`config.mk`:
```
export PLATFORM = asap7
export DESIGN_NAME = spike_encoder
export DESIGN_NICKNAME = d
export VERILOG_FILES = /design/src/rtl/spike_encoder_pkg.sv /design/src/rtl/rate_accumulator.sv /design/src/rtl/spike_encoder.sv
export SDC_FILE = /design/constraint.sdc
export NUM_CORES = 1
export LEC_CHECK = 0
export ABC_AREA = 1
export BUFFER_PORTS_ARGS = -buffer_cell BUFx2_ASAP7_75t_R
export CORE_ASPECT_RATIO = 1.25
export CORE_UTILIZATION = 61
export CORNER = WC
export DETAILED_ROUTE_END_ITERATION = 16
export GPL_ROUTABILITY_DRIVEN = 0
export PLACE_DENSITY = 0.84
export RECOVER_POWER = 50
export SLEW_MARGIN = 20
export SYNTH_ARGS = -nofsm -noshare
export SYNTH_HDL_FRONTEND = slang
export SYNTH_SLANG_ARGS = --single-unit
```
`constraint.sdc`:
```
# times in ps, capacitances in fF
create_clock -name clk -period 950 [get_ports clk]
set_clock_uncertainty 5 [all_clocks]
set_input_delay 47.5 -clock clk [delete_from_list [all_inputs] [get_ports clk]]
set_output_delay 47.5 -clock clk [all_outputs]
set_load 0.5 [all_outputs]
```
`src/rtl/spike_encoder_pkg.sv`:
```
// Shared SNN definitions: encoder FSM states and frame-length helpers
// derived from the counter width.
package spike_encoder_pkg;

  typedef enum logic [1:0] {
    ST_IDLE = 2'd0,
    ST_RUN  = 2'd1,
    ST_DONE = 2'd2
  } enc_state_e;

  // Number of timesteps in one frame for a given count width.
  function automatic int unsigned frame_len(input int unsigned counter_size);
    return 32'd1 << counter_size;
  endfunction

  // Step-counter value of the final timestep of a frame.
  function automatic int unsigned last_step(input int unsigned counter_size);
    return frame_len(counter_size) - 32'd1;
  endfunction

endpackage

```
`src/rtl/rate_accumulator.sv`:
```
// One spike channel: holds the requested count, accumulates it once per step
// and emits the carry-out as a registered spike pulse.
module rate_accumulator #(
  parameter int unsigned W = 4
) (
  input  logic         clk,
  input  logic         rst,
  input  logic         load_c,
  input  logic         step_c,
  input  logic [W-1:0] count_in,
  output logic         spike_out
);

  logic [W-1:0] count_q, count_d;
  logic [W-1:0] acc_q, acc_d;
  logic         spike_q, spike_d;
  logic [W:0]   sum;

  always_comb begin
    sum     = {1'b0, acc_q} + {1'b0, count_q};
    count_d = count_q;
    acc_d   = acc_q;
    spike_d = 1'b0;
    if (load_c) begin
      count_d = count_in;
      acc_d   = '0;
    end else if (step_c) begin
      // Modulo wrap of the accumulator; the carry is the spike.
      acc_d   = sum[W-1:0];
      spike_d = sum[W];
    end
  end

  always_ff @(posedge clk or negedge rst) begin
    if (!rst) begin
      count_q <= '0;
      acc_q   <= '0;
      spike_q <= 1'b0;
    end else begin
      count_q <= count_d;
      acc_q   <= acc_d;
      spike_q <= spike_d;
    end
  end

  assign spike_out = spike_q;

endmodule

```
`src/rtl/spike_encoder.sv`:
```
// Rate-coded spike encoder: accepts a per-channel count, then over one frame
// of 2**COUNTER_SIZE steps emits exactly that many spikes per channel.
module spike_encoder
  import spike_encoder_pkg::*;
#(
  parameter int unsigned NUM_INPUTS   = 1,
  parameter int unsigned COUNTER_SIZE = 4
) (
  input  logic                    clk,
  input  logic                    rst,
  input  logic                    load_valid,
  output logic                    load_ready,
  input  logic [COUNTER_SIZE-1:0] count_in [NUM_INPUTS-1:0],
  input  logic                    step_en,
  output logic [NUM_INPUTS-1:0]   spike_out,
  output logic                    busy,
  output logic                    frame_done
);

  localparam int unsigned CW = COUNTER_SIZE;
  localparam logic [CW-1:0] LAST_STEP = CW'(last_step(COUNTER_SIZE));

  enc_state_e    state_q, state_d;
  logic [CW-1:0] step_cnt_q, step_cnt_d;
  logic          load_ready_q, load_ready_d;
  logic          busy_q, busy_d;
  logic          frame_done_q, frame_done_d;
  logic          load_c;
  logic          step_c;

  // Next-state, step counter and channel control.
  always_comb begin
    state_d    = state_q;
    step_cnt_d = step_cnt_q;
    load_c     = 1'b0;
    step_c     = 1'b0;
    case (state_q)
      ST_IDLE: begin
        if (load_valid) begin
          load_c     = 1'b1;
          step_cnt_d = '0;
          state_d    = ST_RUN;
        end
      end
      ST_RUN: begin
        if (step_en) begin
          step_c     = 1'b1;
          step_cnt_d = step_cnt_q + CW'(1);
          if (step_cnt_q == LAST_STEP) begin
            state_d = ST_DONE;
          end
        end
      end
      ST_DONE: begin
        state_d = ST_IDLE;
      end
      default: begin
        state_d = ST_IDLE;
      end
    endcase
    // Status outputs are registered copies of the next-state decode.
    load_ready_d = (state_d == ST_IDLE);
    busy_d       = (state_d != ST_IDLE);
    frame_done_d = (state_d == ST_DONE);
  end

  always_ff @(posedge clk or negedge rst) begin
    if (!rst) begin
      state_q      <= ST_IDLE;
      step_cnt_q   <= '0;
      load_ready_q <= 1'b1;
      busy_q       <= 1'b0;
      frame_done_q <= 1'b0;
    end else begin
      state_q      <= state_d;
      step_cnt_q   <= step_cnt_d;
      load_ready_q <= load_ready_d;
      busy_q       <= busy_d;
      frame_done_q <= frame_done_d;
    end
  end

  assign load_ready = load_ready_q;
  assign busy       = busy_q;
  assign frame_done = frame_done_q;

  for (genvar g = 0; g < NUM_INPUTS; g++) begin : g_ch
    rate_accumulator #(
      .W (CW)
    ) u_acc (
      .clk       (clk),
      .rst       (rst),
      .load_c    (load_c),
      .step_c    (step_c),
      .count_in  (count_in[g]),
      .spike_out (spike_out[g])
    );
  end

endmodule
```
==> results.json, run 1 <==
{
  "outcome": "finished, final reports clean",
  "netlist.top_cell.by_area": "DFFASRHQNx1",
  "startpoint_type": "flop",
  "vias": 851,
  "drc_errors": 0,
  "synth.top_cells.by_area": "DFFASRHQNx1 47%, NOR2x1 7.6%, NAND2x1 6.3%",
  "critical_path.reg2reg.endpoint": "step_cnt_q[1]$_DFFE_PN0P_",
  "worst_hold_path_type": "input port to flop",
  "clock_tree.buffer_depth": 2,
  "core_area_sq_um": 21.61,
  "combinational_family_with_the_most_area_after_synthesis": "simple AND/OR/NAND/NOR gates",
  "initial_utilization": 0.6383,
  "final.min_clock_period_ps": 361.5,
  "worstMarginPinSlew_ps": 111.7,
  "row_count": 19,
  "area_growth_pct": 20.40,
  "drt_first_pass_iters": 2,
  "synth_fa_ha_area_frac": 0.01480,
  "timing.critical_path.fanout_max": 8,
  "setup_repair_after_global_routing_missed_its_margin": "false",
  "post-route-util": 0.7686,
  "crit_start": "state_q[0]$_DFF_PN0_",
  "async_reset_ff_frac": 1.000,
  "wirelength_m2_um": 65,
  "setup.worst_path.end_class": "flop",
  "synthMostInstantiatedCell": "DFFASRHQNx1",
  "yosysWarnings": 1,
  "die-area_sq_um": 45.75,
  "critical_path_depth": 6,
  "vdd_drop_max_mv": 2.347,
  "grt_pass1_wl_um": 359,
  "synth-compound-area-share": 0.1702,
  "post_synth_inst_count": 93,
  "worstPathArrival_ps": 394,
  "synthesized_area_sq_um": 13.79,
  "place.detailed.hpwl_um": 163.9,
  "insertion_delay_ps": 64,
  "worstPathCellList": "INVx2 > AND3x2 > NOR2x2 > INVx3 > NAND2x1 > OAI21x1",
  "leftover_overflow_at_the_end_of_global_routing": 0,
  "diodes": 0,
  "leakage_nw": 139.4,
  "finalWirelength_um": 203,
  "r2r_start": "state_q[0]$_DFF_PN0_",
  "critPathRequiredTime_ps": 983,
  "cts_tree": "built",
  "synthDistinctLibCells": 26,
  "synth.avg_cell_area_sq_um": 0.1483,
  "totalPowerFinal_uw": 83.62,
  "post-synth-top-area-fraction": 0.4672,
  "cts.reportedPaths.clkPinSlew_ps": 44,
  "worst_path_max_delay_cell": "DFFASRHQNx1",
  "grt_max_degree": 18,
  "grt_use_total": 0.06434,
  "power_density_nw_per_um2": 5036,
  "worstPathBufferInverterCount": 2,
  "timing.max_cap.violations": 0,
  "synthXorXnorAreaFrac": 0.02326,
  "fillerInstances": 107,
  "synth_simple_gate_area_frac": 0.2389,
  "final_report_max_slew_violation_count": 0,
  "setup.reg_to_reg.worst_slack_ps": 588,
  "number_of_flip_flops_and_latches_in_the_synthesized_netlist": 17,
  "slew_headroom": 0.6509,
  "final_layout_size_suffix_gt1_frac": 0.3095,
  "antenna_violating_nets_remaining": 0,
  "synth.yosys.seq_area_share": 0.4672,
  "dominantRegCellSynth": "DFFASRHQNx1",
  "maxClockFrequency_mhz": 2766,
  "post-cts-setup-buffers": 0,
  "totalNegativeSetupSlack_ps": 0,
  "die_h_um": 7.316,
  "cts-root-buf": "BUFx2",
  "worstRegToRegCells": 6,
  "numClockSinks": 17,
  "i_o_pin_total": 12,
  "cts_resized": 0,
  "hold_viol": 0,
  "nNetsFinal": 136,
  "htree_levels": 1,
  "layout_worst_path_cycle_share": 0.3806,
  "wl_per_cell_um": 1.238,
  "routed_via_density": 5.189,
  "die_width_um": 6.253,
  "route.m3.wl_um": 111,
  "cpLargestDelayFamily": "simple AND/OR/NAND/NOR gates",
  "io_buffer_count": 11,
  "netlist_top_cells_count": "17 x DFFASRHQNx1, 12 x NOR2x1, 10 x NAND2x1",
  "m4WireLength_um": 16,
  "endpoint": "step_cnt_q[1]$_DFFE_PN0P_",
  "final_number_of_setup_violating_endpoints": 0,
  "worstSetupPathType": "flop to flop",
  "grt_pass1_vias": 835,
  "critical-path-max-stage-delay_ps": 123,
  "tritoncts.num_buffers": 3,
  "initial_drt_markers": 18
}
what timing repair did:
| action | in CTS | in global routing |
|---|---|---|
| hold buffers | 1 | 3 |
| endpoints found under the hold margin | 17 | 3 |
| endpoints found under the setup margin | 0 | 0 |
metal layers:
layer / track usage / part of all wire / vias to the layer above
M3: 0.1416 / 0.55 / 39
M5: 0.02237 / 0.049 / 0
M7: 0 / 0 / -
M1: - / - / 337
M2: 0.1247 / 0.32 / 460
M6: 0 / 0 / 0
M4: 0.02388 / 0.079 / 15
how the worst min path moves through the flow:
stage          slack [ps]                                    to  depth (start not counted)   startpoint
2_1_floorplan        -0.3                  load_ready$_DFF_PN1_                          0          rst
3_5_place_dp           65  g_ch[0].u_acc.count_q[1]$_DFFE_PN0P_                          1          rst
6_report                2  g_ch[0].u_acc.count_q[2]$_DFFE_PN0P_                          2  count_in[2]
5_1_grt              0.06  g_ch[0].u_acc.count_q[2]$_DFFE_PN0P_                          2  count_in[2]
4_1_cts               0.7  g_ch[0].u_acc.count_q[2]$_DFFE_PN0P_                          2  count_in[2]
3_3_place_gp           65  g_ch[0].u_acc.count_q[2]$_DFFE_PN0P_                          1          rst
final cells by class:
class | instances | area (sq um) | share of cell area
Sequential cell | 17 | 6.444 | 0.3881
Multi-Input combinational cell | 59 | 6.167 | 0.3714
Tap cell | 38 | 1.108 | 0.06673
Timing Repair Buffer | 15 | 1.094 | 0.06585
Inverter | 14 | 0.7582 | 0.04565
Tie cell | 17 | 0.7436 | 0.04478
Clock buffer | 4 | 0.2916 | 0.01756
layout by cell type (no fill, tap or decap):
cell	n
AND3x4	1
AO21x1	7
XOR2x2	2
NOR2x1	12
INVx8	1
OA21x2	4
INVx1	11
OR3x1	2
INVx3	1
OR2x2	1
AND3x2	1
OAI22x1	1
INVx2	1
OAI21x1	7
BUFx2	19
FAx1	1
NOR2x2	2
DFFASRHQNx1	17
AND2x2	4
NAND3x1	1
AOI21x1	1
NAND2x1	10
AO22x2	1
AO21x2	1
TIEHIx1	17
per-stage QoR:
stage	hold slack [ps]	setup WS [ps]	cells	area [sq um]
final	1.636	588.5	164	16.61
after global routing	0.05745	574.6	164	16.61
after CTS	0.7001	590.0	161	16.42
after detailed placement	65.21	590.7	156	16.05
after global placement	64.55	599.5	156	16.05
after floorplan	-0.3424	629.4	109	14.49
logic make-up after synthesis:
family | Yosys count
other cells | 1
simple gates | 34
compound gates | 22
flops | 17
fa+ha+maj | 1
buf+inv | 16
xor+xnor | 2
worst register-to-register path: cells and delay by family (launching register included):
| family | cells | stage delay, ps |
|---|---|---|
| AO/OA/AOI/OAI | 1 | 13 |
| buffers and inverters | 2 | 45 |
| flip-flops | 1 | 123 |
| AND/OR/NAND/NOR | 3 | 150 |
sequential cells by signal, indices dropped and copies added, names as in the netlist:
register              count
state_q                   1
busy                      1
step_cnt_q                4
load_ready                1
g_ch.u_acc.acc_q          4
g_ch.u_acc.spike_out      1
g_ch.u_acc.count_q        4
frame_done                1
power breakdown:
part	total [mW]	internal [mW]	switching, mW
sequential	0.0336	0.0258	0.00781
combinational	0.0418	0.0213	0.0203
clock	0.00821	0.00333	0.00488
total	0.0836	0.0505	0.0330
Power figures use the tool's default switching activity.
==> run 2: changes to the inputs <==
- CORE_UTILIZATION: 61 -> 57
- PLACE_DENSITY: 0.84 -> 0.8
- clock period: 950 -> 360 ps (I/O delays scaled with it)
==> run 2 against run 1 <==
Effect of this change:
- combinational power increased to 2.7 times the previous value
- first-iteration DRC count down 78%
- via count grew 3.1%
- power rose to 2.7 times the previous value
- flip-flop and latch count did not move
- register-to-register slack lost 570 ps
- sequential power rose to 2.6 times the previous value
- non-clock buffer count rose by 10
- critical path type unchanged
- highest routed layer unchanged
==> results.json, run 2 (same netlist as run 1, synthesis figures left out) <==
{
  "routed_via_density": 4.983,
  "r2r_start": "state_q[0]$_DFF_PN0_",
  "worst_hold_path_type": "input port to flop",
  "cts_tree": "built",
  "hold_path.startpoint": "step_en",
  "critical_path.reg2reg.endpoint": "g_ch[0].u_acc.acc_q[3]$_DFFE_PN0P_",
  "final_number_of_setup_violating_endpoints": 0,
  "placedInstanceArea_sq_um": 16.18,
  "worstRegToRegCells": 5,
  "maxClockFrequency_mhz": 2950,
  "setup_repair_after_global_routing_missed_its_margin": "false",
  "timing.max_cap.violations": 0,
  "timing.critical_path.mode_cell": "OAI21x1",
  "grt_use_total": 0.05757,
  "worstPathCellList": "INVx2 > AND3x2 > BUFx2 > OAI21x1 > OAI21x1",
  "final_layout_size_suffix_gt1_frac": 0.3676,
  "wl_per_cell_um": 1.153,
  "grt_pass1_vias": 838,
  "wirelength_m2_um": 73,
  "die_h_um": 7.499,
  "area_growth_pct": 26.21,
  "grt_pass1_wl_um": 356,
  "critPathRequiredTime_ps": 393,
  "diodes": 0,
  "outcome": "finished, final reports clean",
  "finalWirelength_um": 203,
  "i_o_pin_total": 12,
  "cts.reportedPaths.clkPinSlew_ps": 44,
  "worstMarginPinSlew_ps": 113.4,
  "final_report_max_slew_violation_count": 0,
  "stdcell_area_sq_um": 17.41,
  "setup.worst_path.end_class": "flop",
  "drc_errors": 0,
  "mostFrequentLayoutCell": "BUFx2",
  "vdd_drop_max_mv": 5.985,
  "worst_hold_path.endpoint": "state_q[0]$_DFF_PN0_",
  "crit_start": "state_q[0]$_DFF_PN0_",
  "final.min_clock_period_ps": 339.0,
  "post-cts-setup-buffers": 0,
  "cts-root-buf": "BUFx2",
  "worst_path_max_delay_cell": "DFFASRHQNx1",
  "timing.critical_path.fanout_max": 6,
  "worstSetupPathType": "flop to flop",
  "worstHoldPathCells": 4,
  "tritoncts.num_buffers": 3,
  "leftover_overflow_at_the_end_of_global_routing": 0,
  "m4WireLength_um": 14,
  "grt_max_degree": 18,
  "die_width_um": 6.399,
  "post-route-util": 0.7463,
  "antenna_violating_nets_remaining": 0,
  "nNetsFinal": 146,
  "layout_worst_path_cycle_share": 0.9417,
  "worstPathArrival_ps": 372,
  "insertion_delay_ps": 65,
  "initial_utilization": 0.5913,
  "io_buffer_count": 11,
  "core_area_sq_um": 23.33,
  "initial_drt_markers": 4,
  "htree_levels": 1,
  "leakage_nw": 149.3,
  "setup.reg_to_reg.worst_slack_ps": 21,
  "route.m3.wl_um": 108,
  "drt_first_pass_iters": 2,
  "hold_viol": 0,
  "startpoint_type": "flop",
  "most_used_cells_in_the_layout_excluding_fill_and_tap_cells": "29 x BUFx2, 17 x DFFASRHQNx1, 17 x TIEHIx1, 12 x NOR2x1",
  "numClockSinks": 17,
  "die-area_sq_um": 47.99,
  "place.detailed.hpwl_um": 159.4,
  "reg_top3": "g_ch.u_acc.acc_q: 4 flops, g_ch.u_acc.count_q: 4 flops, step_cnt_q: 4 flops",
  "row_count": 20,
  "power_density_nw_per_um2": 12730,
  "clock_tree.buffer_depth": 2,
  "totalNegativeSetupSlack_ps": 0,
  "vias": 877,
  "slew_headroom": 0.6457,
  "critical-path-max-stage-delay_ps": 124
}
==> run 2: cell types whose count changed in the layout (fill, tap and decap cells not counted), sizes merged <==
cell,change
BUF,+10
==> run 2: worst max-delay path by stage <==
stage                                                     to  slack [ps]  depth (start not counted)
final                     g_ch[0].u_acc.acc_q[3]$_DFFE_PN0P_          21                          5
after global placement    g_ch[0].u_acc.acc_q[3]$_DFFE_PN0P_          31                          5
after global routing      g_ch[0].u_acc.acc_q[3]$_DFFE_PN0P_           9                          5
after floorplan                    step_cnt_q[1]$_DFFE_PN0P_          39                          7
after detailed placement           step_cnt_q[1]$_DFFE_PN0P_          27                          6
after CTS                 g_ch[0].u_acc.acc_q[3]$_DFFE_PN0P_          21                          5
==> run 2: critical path, delay by kind of cell (launching register included) <==
kind	cells	cell delay (ps)
compound gates	2	43
buf+inv	2	74
simple gates	1	66
flops	1	124
==> run 2: report_power, final <==
part | internal (mW) | switching (mW)
clock | 0.00879 | 0.0132
combinational | 0.0575 | 0.0534
sequential | 0.0680 | 0.0207
total | 0.134 | 0.0872
==> run 2: cell type report <==
cell class | instances | area (sq um)
flip-flops and latches | 17 | 6.444
fillers | 120 | 5.919
tie cells | 17 | 0.7436
clock buffers | 4 | 0.2916
well taps | 40 | 1.166
inverters | 14 | 0.7727
multi-input cells | 59 | 6.167
repair buffers | 25 | 1.823
==> run 2: per-layer routing <==
| layer | global-route usage | vias to the layer above | share of wire |
|---|---|---|---|
| M7 | 0 | - | 0 |
| M6 | 0 | 0 | 0 |
| M5 | 0.02792 | 0 | 0.034 |
| M4 | 0.01482 | 8 | 0.069 |
| M3 | 0.1190 | 39 | 0.53 |
| M2 | 0.1194 | 473 | 0.36 |
| M1 | - | 357 | - |
==> run 2: timing repair <==
item,in CTS,in global routing
resized for setup,0,0
setup endpoints to repair,0,0
hold buffers,13,0
endpoints found under the hold margin,24,0
==> run 2: per-stage QoR <==
| step | hold slack [ps] | power (mW) | setup slack, ps | cells |
|---|---|---|---|---|
| final | 10.91 | 0.2217 | 21.00 | 176 |
| after global routing | 8.535 | 0.2307 | 9.317 | 176 |
| after CTS | 9.594 | 0.2228 | 20.87 | 176 |
| after detailed placement | 36.07 | 0.1996 | 26.63 | 159 |
| after global placement | 35.34 | 0.1970 | 30.84 | 159 |
| after floorplan | -29.84 | 0.1880 | 39.42 | 109 |
==> run 3: changes to the inputs <==
- ABC_AREA: 1 -> not set
- CORE_UTILIZATION: 57 -> 56
- PLACE_DENSITY: 0.8 -> 0.79
==> run 3 against run 2 <==
Effect of this change:
- the flow now finishes with violations (setup timing)
- die area down 3.7%
- critical path depth is the same
- maximum frequency is 6.4% lower
- non-clock buffer count is 12 higher
- global-route usage rose by 0.51 points
- clock power barely moved
- critical endpoint unchanged
- largest power group unchanged
==> results.json, run 3 <==
{
  "netlist_top_cells_count": "17 x DFFASRHQNx1, 11 x INVx1, 9 x OA21x2",
  "reg_top3": "g_ch.u_acc.acc_q: 4 flops, g_ch.u_acc.count_q: 4 flops, step_cnt_q: 4 flops",
  "postLayoutSetupSlackWorst_ps": -2.355,
  "setup_repair_after_global_routing_missed_its_margin": "true",
  "worstPathArrival_ps": 395,
  "post-synth-top-area-fraction": 0.5017,
  "final_number_of_setup_violating_endpoints": 1,
  "critPathRequiredTime_ps": 393,
  "final.min_clock_period_ps": 362.4,
  "setup.worst_path.end_class": "flop",
  "synth.top_cells.by_area": "DFFASRHQNx1 50%, OA21x2 7.2%, NAND2x1 4.8%",
  "leakage_nw": 161.2,
  "io_buffer_count": 11,
  "crit_start": "g_ch[0].u_acc.count_q[1]$_DFFE_PN0P_",
  "post_synth_inst_count": 85,
  "cts-root-buf": "BUFx2",
  "worstMarginPinSlew_ps": 112.5,
  "combinational_family_with_the_most_area_after_synthesis": "compound AO/OA/AOI/OAI gates",
  "nNetsFinal": 148,
  "synth-compound-area-share": 0.2009,
  "synthXorXnorAreaFrac": 0.02497,
  "die_h_um": 7.354,
  "htree_levels": 1,
  "synth.avg_cell_area_sq_um": 0.1511,
  "vdd_drop_max_mv": 5.937,
  "synth_fa_ha_area_frac": 0.03632,
  "setup.reg_to_reg.worst_slack_ps": -2,
  "leftover_overflow_at_the_end_of_global_routing": 0,
  "netlist.top_cell.by_area": "DFFASRHQNx1",
  "diodes": 0,
  "timing.max_cap.violations": 0,
  "drc_errors": 0,
  "numClockSinks": 17,
  "grt_pass1_wl_um": 380,
  "endpoint": "g_ch[0].u_acc.acc_q[3]$_DFFE_PN0P_",
  "tritoncts.num_buffers": 3,
  "layout_worst_path_cycle_share": 1.007,
  "clock_tree.buffer_depth": 2,
  "worstSetupPathType": "flop to flop",
  "die_width_um": 6.283,
  "final_report_max_slew_violation_count": 0,
  "timing.critical_path.fanout_max": 4,
  "worst_hold_path_type": "input port to flop",
  "failed_checks": "setup timing",
  "post-place-cells": 156,
  "async_reset_ff_frac": 1.000,
  "fin_hold_ws_ps": 2.099,
  "die-area_sq_um": 46.21,
  "hold_path.startpoint": "count_in[2]",
  "cts_tree": "built",
  "grt_max_degree": 18,
  "routed_via_density": 5.205,
  "synthDistinctLibCells": 24,
  "startpoint_type": "flop",
  "initial_utilization": 0.5945,
  "synth_simple_gate_area_frac": 0.1600,
  "vias": 916,
  "area_growth_pct": 35.53,
  "drt_first_pass_iters": 3,
  "row_count": 19,
  "mostFrequentLayoutCell": "BUFx2",
  "wl_per_cell_um": 1.227,
  "totalNegativeSetupSlack_ps": -2.355,
  "power_density_nw_per_um2": 13550,
  "critical_path.reg2reg.endpoint": "g_ch[0].u_acc.acc_q[3]$_DFFE_PN0P_",
  "cts.reportedPaths.clkPinSlew_ps": 44,
  "worstRegToRegCells": 5,
  "synthMostInstantiatedCell": "DFFASRHQNx1",
  "grt_use_total": 0.06262,
  "maxClockFrequency_mhz": 2760,
  "yosysWarnings": 1,
  "instances_no_fill": 176,
  "final_layout_size_suffix_gt1_frac": 0.4493,
  "core_area_sq_um": 21.61,
  "insertion_delay_ps": 64,
  "initial_drt_markers": 5,
  "synth.yosys.seq_area_share": 0.5017,
  "grt_pass1_vias": 927,
  "dominantRegCellSynth": "DFFASRHQNx1",
  "r2r_start": "g_ch[0].u_acc.count_q[1]$_DFFE_PN0P_",
  "finalWirelength_um": 216,
  "place.detailed.hpwl_um": 159,
  "outcome": "finished with violations",
  "totalPowerFinal_uw": 235.8,
  "synthesized_area_sq_um": 12.85,
  "i_o_pin_total": 12,
  "most_used_cells_in_the_layout_excluding_fill_and_tap_cells": "36 x BUFx2, 17 x DFFASRHQNx1, 17 x TIEHIx1, 11 x INVx1, 9 x OA21x2",
  "number_of_flip_flops_and_latches_in_the_synthesized_netlist": 17,
  "slew_headroom": 0.6486,
  "antenna_violating_nets_remaining": 0,
  "hold_viol": 0
}
[run 3: cell count changes after synthesis, sizes merged, moves of 3 or more]
cell	change
NOR2	-11
AO21	-5
OA21	+5
AND2	-3
NAND2	-3
OR3	+3
[run 3: metal layers]
layer  global-route usage  vias up  wire length, um
M1                      -      367                -
M2                 0.1152      488               70
M7                      0        -                0
M6                      0        0                0
M3                 0.1519       49              122
M5                0.02021        0                7
M4                0.01418       12               15
[run 3: per-stage QoR]
stage | util | area [sq um] | setup slack, ps
after detailed placement | 0.7362 | 15.91 | -6.798
after global routing | 0.8057 | 17.41 | -12.03
after CTS | 0.7915 | 17.10 | -4.601
after global placement | 0.7362 | 15.91 | 3.515
after floorplan | - | 13.54 | -8.322
final | 0.8057 | 17.41 | -2.355
[run 3: cell type report]
cell class,instances,area (sq um)
flip-flops and latches,17,6.444
multi-input cells,51,5.424
fillers,96,4.199
repair buffers,37,2.829
well taps,38,1.108
tie cells,17,0.7436
inverters,12,0.5686
clock buffers,4,0.2916
[run 3: worst min path at each step]
| stage | endpoint | cells past startpoint | slack, ps |
|---|---|---|---|
| floorplan | load_ready$_DFF_PN1_ | 0 | -30 |
| global placement | frame_done$_DFF_PN0_ | 1 | 34 |
| detailed placement | step_cnt_q[3]$_DFFE_PN0P_ | 1 | 35 |
| CTS | g_ch[0].u_acc.count_q[1]$_DFFE_PN0P_ | 3 | 0.7 |
| global route | g_ch[0].u_acc.count_q[2]$_DFFE_PN0P_ | 3 | 0.2 |
| finish | g_ch[0].u_acc.count_q[2]$_DFFE_PN0P_ | 3 | 2 |
[run 3: kinds of logic (layout without fill, tap and decap cells)]
family          after synthesis  count (layout)
compound gates               23              23
xor+xnor                      2               2
fa+ha+maj                     3               3
buf+inv                      16              53
flops                        17              17
other cells                   1              17
simple gates                 23              23
[run 3: repair_timing]
action                                 CTS  global route
setup endpoints to repair                2             4
resized for setup                        1             1
pin swaps                                4             6
setup buffers                            3             2
hold buffers                             9             2
endpoints found under the hold margin   26             2
[run 3: report_power, final]
group	internal, mW	total [mW]	switching (mW)
logic	0.0759	0.128	0.0515
registers	0.0694	0.0864	0.0170
clock network	0.00880	0.0218	0.0130
total	0.154	0.236	0.0816
[run 3: worst max-delay path: stages, from the launching register on]
cell,delay (ps)
DFFASRHQNx1,121
OA211x2,73
AOI211x1,26
XOR2x2,48
OR3x1,48
OAI21x1,15
